<file path="src/rtl/serial_sub_pkg.sv">
// Shared types and defaults for the bit-serial subtracter.
package serial_sub_pkg;

    localparam int DEFAULT_WIDTH = 8;

    typedef enum logic [1:0] {
        IDLE  = 2'b00,
        SHIFT = 2'b01,
        DONE  = 2'b10
    } state_t;

endpackage

</file>
<file path="src/rtl/Fullsubtracter_stru.sv">
// Combinational full-subtracter cell: d = x - y - bin, b = borrow out.
module Fullsubtracter_stru (
    input  logic x,
    input  logic y,
    input  logic bin,
    output logic d,
    output logic b
);

    logic x_xor_y;

    assign x_xor_y = x ^ y;
    assign d       = x_xor_y ^ bin;
    assign b       = (~x & y) | (~x_xor_y & bin);

endmodule

</file>
<file path="src/rtl/serial_subtracter.sv">
// Bit-serial unsigned subtracter: one full-subtracter cell, one bit per clock, LSB first.
//   state | meaning
//   IDLE  | waiting for start, operands captured on accept
//   SHIFT | one operand bit pair through the cell per clock
//   DONE  | one-cycle result-valid pulse
module serial_subtracter
    import serial_sub_pkg::*;
#(
    parameter int WIDTH = DEFAULT_WIDTH
) (
    input  logic             clk,
    input  logic             reset_n,
    input  logic             start,
    input  logic [WIDTH-1:0] a,
    input  logic [WIDTH-1:0] b,
    output logic             busy,
    output logic             done,
    output logic [WIDTH-1:0] diff,
    output logic             borrow_out
);

    localparam int                 CNT_W    = $clog2(WIDTH);
    localparam logic [CNT_W-1:0]   CNT_LAST = CNT_W'(WIDTH - 1);

    state_t             state_q;
    state_t             state_d;
    logic [WIDTH-1:0]   a_reg;
    logic [WIDTH-1:0]   b_reg;
    logic [WIDTH-1:0]   diff_sr;
    logic [WIDTH-1:0]   diff_next;
    logic [CNT_W-1:0]   cnt;
    logic               borrow_q;
    logic               cell_d;
    logic               cell_bo;
    logic               last_bit;

    Fullsubtracter_stru u_cell (
        .x   (a_reg[0]),
        .y   (b_reg[0]),
        .bin (borrow_q),
        .d   (cell_d),
        .b   (cell_bo)
    );

    assign diff_next = {cell_d, diff_sr[WIDTH-1:1]};
    assign last_bit  = (cnt == CNT_LAST);

    always_ff @(posedge clk) begin
        if (!reset_n) state_q <= IDLE;
        else          state_q <= state_d;
    end

    always_comb begin
        state_d = state_q;
        case (state_q)
            IDLE:    if (start)    state_d = SHIFT;
            SHIFT:   if (last_bit) state_d = DONE;
            DONE:                  state_d = IDLE;
            default:               state_d = IDLE;
        endcase
    end

    always_comb begin
        busy = 1'b0;
        done = 1'b0;
        case (state_q)
            SHIFT: busy = 1'b1;
            DONE: begin
                busy = 1'b1;
                done = 1'b1;
            end
            default: ;
        endcase
    end

    // Counter holds at its last value instead of wrapping on the final bit.
    always_ff @(posedge clk) begin
        if (!reset_n) begin
            a_reg      <= '0;
            b_reg      <= '0;
            diff_sr    <= '0;
            cnt        <= '0;
            borrow_q   <= 1'b0;
            diff       <= '0;
            borrow_out <= 1'b0;
        end else begin
            case (state_q)
                IDLE: begin
                    if (start) begin
                        a_reg    <= a;
                        b_reg    <= b;
                        diff_sr  <= '0;
                        cnt      <= '0;
                        borrow_q <= 1'b0;
                    end
                end
                SHIFT: begin
                    a_reg    <= a_reg >> 1;
                    b_reg    <= b_reg >> 1;
                    diff_sr  <= diff_next;
                    borrow_q <= cell_bo;
                    if (last_bit) begin
                        diff       <= diff_next;
                        borrow_out <= cell_bo;
                    end else begin
                        cnt <= cnt + 1'b1;
                    end
                end
                default: ;
            endcase
        end
    end

endmodule

</file>
<file path="config.mk">
export PLATFORM = asap7
export DESIGN_NAME = serial_subtracter
export DESIGN_NICKNAME = d
export VERILOG_FILES = /design/src/rtl/serial_sub_pkg.sv /design/src/rtl/Fullsubtracter_stru.sv /design/src/rtl/serial_subtracter.sv
export SDC_FILE = /design/constraint.sdc
export NUM_CORES = 1
export LEC_CHECK = 0
export BUFFER_PORTS_ARGS = -buffer_cell BUFx4_ASAP7_75t_R
export CORE_ASPECT_RATIO = 2
export CORE_MARGIN = 2.5
export CORE_UTILIZATION = 46
export CORNER = TC
export DETAILED_ROUTE_END_ITERATION = 7
export PLACE_DENSITY_LB_ADDON = 0.12
export SLEW_MARGIN = 15
export SYNTH_ARGS = -nofsm -noshare
export SYNTH_HDL_FRONTEND = slang
export SYNTH_SLANG_ARGS = --single-unit
</file>
<file path="constraint.sdc">
# times in ps, capacitances in fF
create_clock -name clk -period 270 [get_ports clk]
set_clock_uncertainty 20 [all_clocks]
set_input_delay 27 -clock clk [delete_from_list [all_inputs] [get_ports clk]]
set_output_delay 27 -clock clk [all_outputs]
set_load 5 [all_outputs]
</file>
==> metrics, run 1 <==
max-cap violations=0; Die Wd=10.3 um; maximum fanout along the worst path=11; M2 wire length=~170 um; Critical Path RT=294 ps; synth cell count leaders=DFFHQNx1, INVx1, NAND2x1, AND2x2; Final period util=a little over nine tenths; Inst Count DP=approximately 290; post-route insts no fill=320; kind of critical path=reg2reg; Slew Viols, Final=0; critical path capture point type=register; async set-reset flop share out of synthesis=0%; WL M3=261 um; drt wl/cell=~1.6 um; Final nets=263; clock root buffer=BUFx2; RSZ-0062 raised after global routing=true; main flop type after synthesis=DFFHQNx1; Num Clock Sinks=38; grt total ovfl=0; maximum clock path buffer count=2; die height=between 15 and 20 um; routed wire length=approximately 500 um; placement-stage cell area=just over 30 um2; number of port buffers=29; Yosys reg bits=38; Initial Utilization=between 40% and 50%; worst-margin pin slew=between 100 and 150 ps; H-tree depth=2; Tot GR Track Use=under 10%; TritonCTS clock tree=done; VDD IR max=around 5.8 mV; Final TNS setup=0 ps; area delta synth->final=30.0%; Synthesis Warnings=1; top-count cell post-synth=DFFHQNx1; wire length on M4=57 um; via count=between 1.5k and 2k; Cell Rows=38; DR vias/cell=5.43; Skew-Pair Late Insertion Delay=between 50 and 60 ps; Seq/Total Area, Yosys=a little over two fifths; total CTS buffers=5; Syn Std Cell Area=25.4 um2; DR top layer=M5; fmax=~3700 MHz; slew margin rel.=slightly above 60%; leakage=around 30 nW; Setup crit start kind=register; core box area=53.2 um2; synthesized area per cell=0.135 um2; largest net degree at the start of global routing=29; Post-Synthesis Cells=~190; PwrDens=9680 nW/um2; antenna-violating nets left=0; Worst Hold Class=in2reg; largest area contributor in the netlist=DFFHQNx1; fin crit period=267 ps; DR DRC count=0; Clock Pin Slew Worst Setup and Hold Paths=~37 ps; Yosys top cell area share=a little over two fifths; WP data arrival=290 ps; DIE AREA=~160 um2; first-pass iteration count of the detailed router=2; DR iter-0 viols=20; outcome=finished, final reports clean; HPWL after DPL=approximately 370 um; # IOs=30; global-route wire length before repair=~830 um; layout cell share with drive strength beyond 1=approximately half; dominant cells by area after synthesis=DFFHQNx1, AOI221x1, NAND2x1; Finished Cell Area=roughly 33 um2; number of diodes=0; setup violators final=0; library cells used by synthesis=24; Final Hold Viols=0; synthesized net count=around 210; vias in the first global route=around 1.8k; GPL Wtd Cong=0.466
## worst max-delay path, stage by stage, from the launching register on
cell and delay, ps:
DFFHQNx2 72, BUFx6f 24, BUFx3 17, BUFx3 22, NAND2x1 25, BUFx6f 28, AND2x2 22, OA211x2 25
## per-layer routing
metal / up-vias / GRT usage (%)
M1: 749 / -
M2: 920 / 7.39
M3: 59 / 8.32
M4: 11 / 2.28
M5: 0 / 1.13
M6: 0 / 0
M7: - / 0
## power breakdown
| group | switching, mW | internal (mW) |
|---|---|---|
| Sequential | 0.00407 | 0.174 |
| Clock | 0.0571 | 0.0287 |
| Combinational | 0.0257 | 0.0301 |
| Total | 0.0869 | 0.232 |
## stage by stage
step	hold WS, ps	setup slack [ps]	utilization (%)	power [mW]
after CTS	0.392	1.33	61.2	0.320
after floorplan	20.9	10.9	-	0.222
after global routing	0.750	-3.84	62.1	0.328
after global placement	41.4	19.7	56.7	0.234
after detailed placement	42.2	12.2	56.7	0.235
final	2.75	3.17	62.1	0.319
## cells in the final DEF (no fill, tap or decap), types with 8 or more instances in the layout
cell type	instances
OA211x2	14
AND2x2	14
BUFx3	11
BUFx4	28
INVx1	25
AO32x1	8
OA21x2	14
NAND2x1	20
DFFHQNx1	37
BUFx2	23
AOI221x1	9
## cell type report
class                   instances  area (um2)
inverters                      28        1.30
repair buffers                 62        5.86
flip-flops and latches         38        11.1
clock buffers                   6       0.481
multi-input cells             108        11.9
well taps                      76        2.22
fillers                       274        20.2
clock inverters                 2       0.146
## worst paths after layout
kind,start,to,slack [ps],depth (start not counted)
max,state_q[1],a_reg[3],3,7
min reg2reg,b_reg[0],b_reg[0],41,1
max reg2reg,state_q[1],a_reg[3],3,7
min,a[2],a_reg[2],3,4
## timing repair
item                                    4_1_cts  5_1_grt
gates cloned                                  1        0
gates resized for setup                       9        5
hold buffers                                 14        4
endpoints found under the hold margin        22        4
endpoints found under the setup margin        2       10
pin swaps                                     0        1
setup buffers                                 5        0
## logic make-up after synthesis
| family | share of synthesized area, % |
|---|---|
| AO/OA/AOI/OAI | 28.2 |
| AND/OR/NAND/NOR | 17.3 |
| buffers and inverters | 10.0 |
| flip-flops | 43.6 |
| adder cells (fa/ha/maj) | 0.804 |
(Power assumes the default switching activity.)
==> run 2: changes to the inputs <==
Clock period 270 ps to 290 ps, I/O delays scaled along.
==> run 2 against run 1 <==
Effect of this change: register-to-register slack improved by 15 ps; cell count shrank 2.8%; non-clock buffer count fell by 9; sequential power fell by 7%; core utilization down 1.6 points; global-route usage is 0.17 points lower; die area unchanged; critical path depth fell by 3; worst hold slack better by 2.8 ps; cell area is 2.6% lower; flip-flop and latch count unchanged; sequential share of layout area rose by 0.88 points.
==> metrics, run 2 (same netlist as run 1, synthesis figures left out) <==
slew margin rel.=a little over 60%; Final nets=254; Initial Utilization=between 40 and 50%; drt wl/cell=~1.5 um; Critical Path RT=241 ps; TritonCTS clock tree=done; Tot GR Track Use=3.78%; Final period util=between 90% and 100%; Setup crit start kind=register; CP Cell Sequence=BUFx4f > AND2x4 > OR2x2 > BUFx4; Slew Viols, Final=0; fmax=approximately 3600 MHz; layout cell share with drive strength beyond 1=a little under half; placement-stage cell area=about 30 um2; number of diodes=0; HPWL after DPL=about 380 um; H-tree depth=2; core box area=53.2 um2; area delta synth->final=26.6%; critical path capture point type=output port; RR Startpoint=state_q[0]; outcome=finished, final reports clean; total power draw=~0.3 mW; VDD IR max=around 4.7 mV; DR DRC count=0; Die Wd=10.3 um; DIE AREA=159 um2; maximum fanout along the worst path=11; WP data arrival=approximately 230 ps; Place WS=~33 ps; # IOs=30; M2 wire length=between 150 and 200 um; max-cap violations=0; wire length on M4=~43 um; die height=between 15 and 20 um; Finished Cell Area=approximately 32 um2; commonest non-fill, non-tap cell in the layout=DFFHQNx1; antenna-violating nets left=0; via count=between 1.5k and 2k; Worst Hold Class=in2reg; Cell Rows=38; Final Hold Viols=0; Clock Pin Slew Worst Setup and Hold Paths=around 35 ps; routed wire length=approximately 480 um; max incr delay on CP=68 ps; kind of critical path=reg2out; leakage=between 20 and 30 nW; most frequent cells in the layout=DFFHQNx1, BUFx4, INVx1, NAND2x1, BUFx2; DR vias/cell=5.50; global-route wire length before repair=804 um; maximum clock path buffer count=2; RSZ-0062 raised after global routing=false; number of port buffers=29; HP Start=b[5]; DR iter-0 viols=between 50 and 60; largest net degree at the start of global routing=29; CP Launch Point=state_q[1]; worst-margin pin slew=between 100 and 150 ps; first-pass iteration count of the detailed router=3; Num Clock Sinks=38; WL M3=about 240 um; vias in the first global route=roughly 1.8k; total CTS buffers=5; GPL Wtd Cong=0.495; DR top layer=M5; Final TNS setup=0 ps; CP max stage cell=DFFHQNx2; grt total ovfl=0; final worst slack=roughly 8.6 ps; PwrDens=roughly 9600 nW/um2; clock root buffer=BUFx2; fin crit period=between 200 and 300 ps; setup violators final=0; Skew-Pair Late Insertion Delay=between 50 and 60 ps
==> run 2: report_power, final <==
part | total [mW] | switching [mW] | leakage (nW) | internal [mW]
combinational | 0.0499 | 0.0232 | 19.1 | 0.0267
sequential | 0.166 | 0.00394 | 8.51 | 0.162
clock | 0.0921 | 0.0506 | 0.853 | 0.0415
total | 0.308 | 0.0777 | 28.4 | 0.230
==> run 2: through the flow <==
stage	hold slack (ps)	utilization [%]	std cells
global placement	41.1	56.4	286
global route	3.43	60.5	311
finish	5.55	60.5	311
detailed placement	40.6	56.4	286
floorplan	22.9	-	188
CTS	4.59	60.4	311
==> run 2: routing by layer <==
| metal | up-vias | global-route usage [%] |
|---|---|---|
| M1 | 731 | - |
| M4 | 15 | 1.91 |
| M3 | 58 | 7.75 |
| M2 | 906 | 7.23 |
| M7 | - | 0 |
| M5 | 0 | 1.43 |
| M6 | 0 | 0 |
==> run 2: critical path: cells and delay by family (launching register included) <==
kind,cells,cell delay (ps)
buffers and inverters,2,59
DFF,1,68
and+or+nand+nor,2,51
==> run 2: area by class of cell <==
type,count,area [um2]
fillers,287,21.0
multi-input cells,108,11.8
flip-flops and latches,38,11.1
repair buffers,53,5.00
well taps,76,2.22
inverters,28,1.27
clock buffers,8,0.758
==> run 2: what timing repair did <==
action,CTS,global route
hold endpoints to repair,14,0
hold buffers,14,0
gates resized for setup,3,2
setup buffers,3,0
setup endpoints to repair,1,1
==> run 2: worst paths after layout <==
| check | depth (start not counted) | slack [ps] | endpoint |
|---|---|---|---|
| worst max register to register | 5 | 18 | diff[2] |
| worst min register to register | 1 | 40 | b_reg[2] |
| worst max-delay path | 4 | 9 | busy |
| worst min-delay path | 4 | 6 | b_reg[5] |
==> run 3: changes to the inputs <==
Settings changed: BUFFER_PORTS_ARGS -buffer_cell BUFx4_ASAP7_75t_R to default, DONT_BUFFER_PORTS from default to 1.
==> run 3 against run 2 <==
Effect of this change: flip-flop and latch count is the same; clock power shrank 17%; critical endpoint unchanged; via count is essentially flat.
==> metrics, run 3 (same netlist as run 1, synthesis figures left out) <==
clock root buffer=BUFx2; total power draw=~0.29 mW; Final TNS setup=0 ps; FILL cells=280; max-cap violations=0; Clock Pin Slew Worst Setup and Hold Paths=about 36 ps; drt wl/cell=roughly 1.6 um; maximum clock path buffer count=2; M2 wire length=171 um; Cell Rows=38; clock power share=26.2%; WL M3=around 260 um; worst-margin pin slew=approximately 120 ps; core box area=between 50 and 60 um2; Post-CTS Setup Bufs=0; setup violators final=0; Gate power share=between 10% and 20%; Critical Path RT=between 200 and 250 ps; Slew Viols, Final=0; vias in the first global route=1760; HPWL after DPL=~370 um; routed wire length=507 um; # IOs=30; number of diodes=0; fmax=about 3600 MHz; kind of critical path=reg2out; Final nets=about 250; Final Hold Viols=0; DIE AREA=~160 um2; outcome=finished, final reports clean; wire length on M4=around 56 um; area delta synth->final=21.0%; number of port buffers=0; Setup crit start kind=register; antenna-violating nets left=0; total CTS buffers=5; DR iter-0 viols=47; WP data arrival=231 ps; critical path capture point type=output port; sw power=roughly 0.079 mW; Die Wd=just over 10 um; H-tree depth=2; commonest non-fill, non-tap cell in the layout=BUFx2; global-route wire length before repair=822 um; via count=~1.7k; final worst slack=9.51 ps; Initial Utilization=a little under half; DR vias/cell=between 5 and 6; Pint=0.214 mW; first-pass iteration count of the detailed router=2; grt total ovfl=0; Skew-Pair Late Insertion Delay=approximately 54 ps; TritonCTS clock tree=done; Place WS=31.7 ps; Worst Hold Class=in2reg; maximum fanout along the worst path=10; largest net degree at the start of global routing=29; Tot GR Track Use=under 10%; VDD IR max=about 4 mV; sequential group share of total power=between 50% and 60%; sw frac=27.1%; die height=15.5 um; RSZ-0062 raised after global routing=false; fin crit period=about 280 ps; PwrDens=~9500 nW/um2; layout cell share with drive strength beyond 1=45.7%; Num Clock Sinks=38; slew margin rel.=around three fifths; most frequent cells in the layout=BUFx2, DFFHQNx1, INVx1, NAND2x1, AND2x2; leakage=between 20 and 30 nW; GPL Wtd Cong=a little under 0.5; Final period util=96.7%; DR DRC count=0
==> run 3: changes by cell type in the layout (fill, tap and decap cells not counted), moves of 2 or more <==
cell    previous run  this run
BUFx2             20        49
BUFx4             29         0
BUFx4f             2         0
INVx2              3         1
INVx3              0         2
==> run 3: cell type report <==
class | instances | area, um2 | share of cell area (%)
inverters | 28 | 1.27 | 4.13
multi-input cells | 108 | 11.8 | 38.3
repair buffers | 50 | 3.82 | 12.4
well taps | 76 | 2.22 | 7.21
flip-flops and latches | 38 | 11.1 | 36.1
clock inverters | 1 | 0.0729 | 0.237
clock buffers | 7 | 0.510 | 1.66
==> run 3: worst paths after layout <==
path                    from        to  slack, ps  cells after the start
setup / recovery  state_q[0]      busy         10                      3
hold reg to reg   diff_sr[1]   diff[0]         55                      2
hold / removal          b[7]  b_reg[7]          4                      4
setup reg to reg  state_q[0]   diff[0]         27                      4
==> run 3: per-stage QoR <==
stage               instances  hold slack (ps)  utilization, %  area [um2]
CTS                       306            0.397            57.5        30.6
global route              308             1.14            57.8        30.7
detailed placement        258             16.1            50.9        27.1
finish                    308             3.61            57.8        30.7
global placement          258             15.0            50.9        27.1
floorplan                 188             22.9               -        25.4
==> run 3: power groups by stage <==
stage / Clock, mW / Combinational [mW] / Sequential [mW]
floorplan: 0 / 0.0338 / 0.172
global placement: 0 / 0.0361 / 0.173
detailed placement: 0 / 0.0365 / 0.173
CTS: 0.0769 / 0.0495 / 0.166
global route: 0.0816 / 0.0527 / 0.166
finish: 0.0769 / 0.0501 / 0.166
==> run 3: routing by layer <==
metal  global-route usage (%)  share of wire, %
M2                       7.16                34
M3                       8.45                52
M4                       2.33                11
M5                       1.38               3.0
M6                          0                 0
M7                          0                 0
==> run 3: worst max-delay path, stage by stage (launching register included) <==
cell and delay [ps]:
DFFHQNx1 75, INVx3 27, AND2x2 38, OR2x2 35
==> run 3: repair_timing <==
action,4_1_cts,5_1_grt
resized for setup,1,1
hold buffers,40,2
setup endpoints to repair,1,1
hold endpoints to repair,37,2
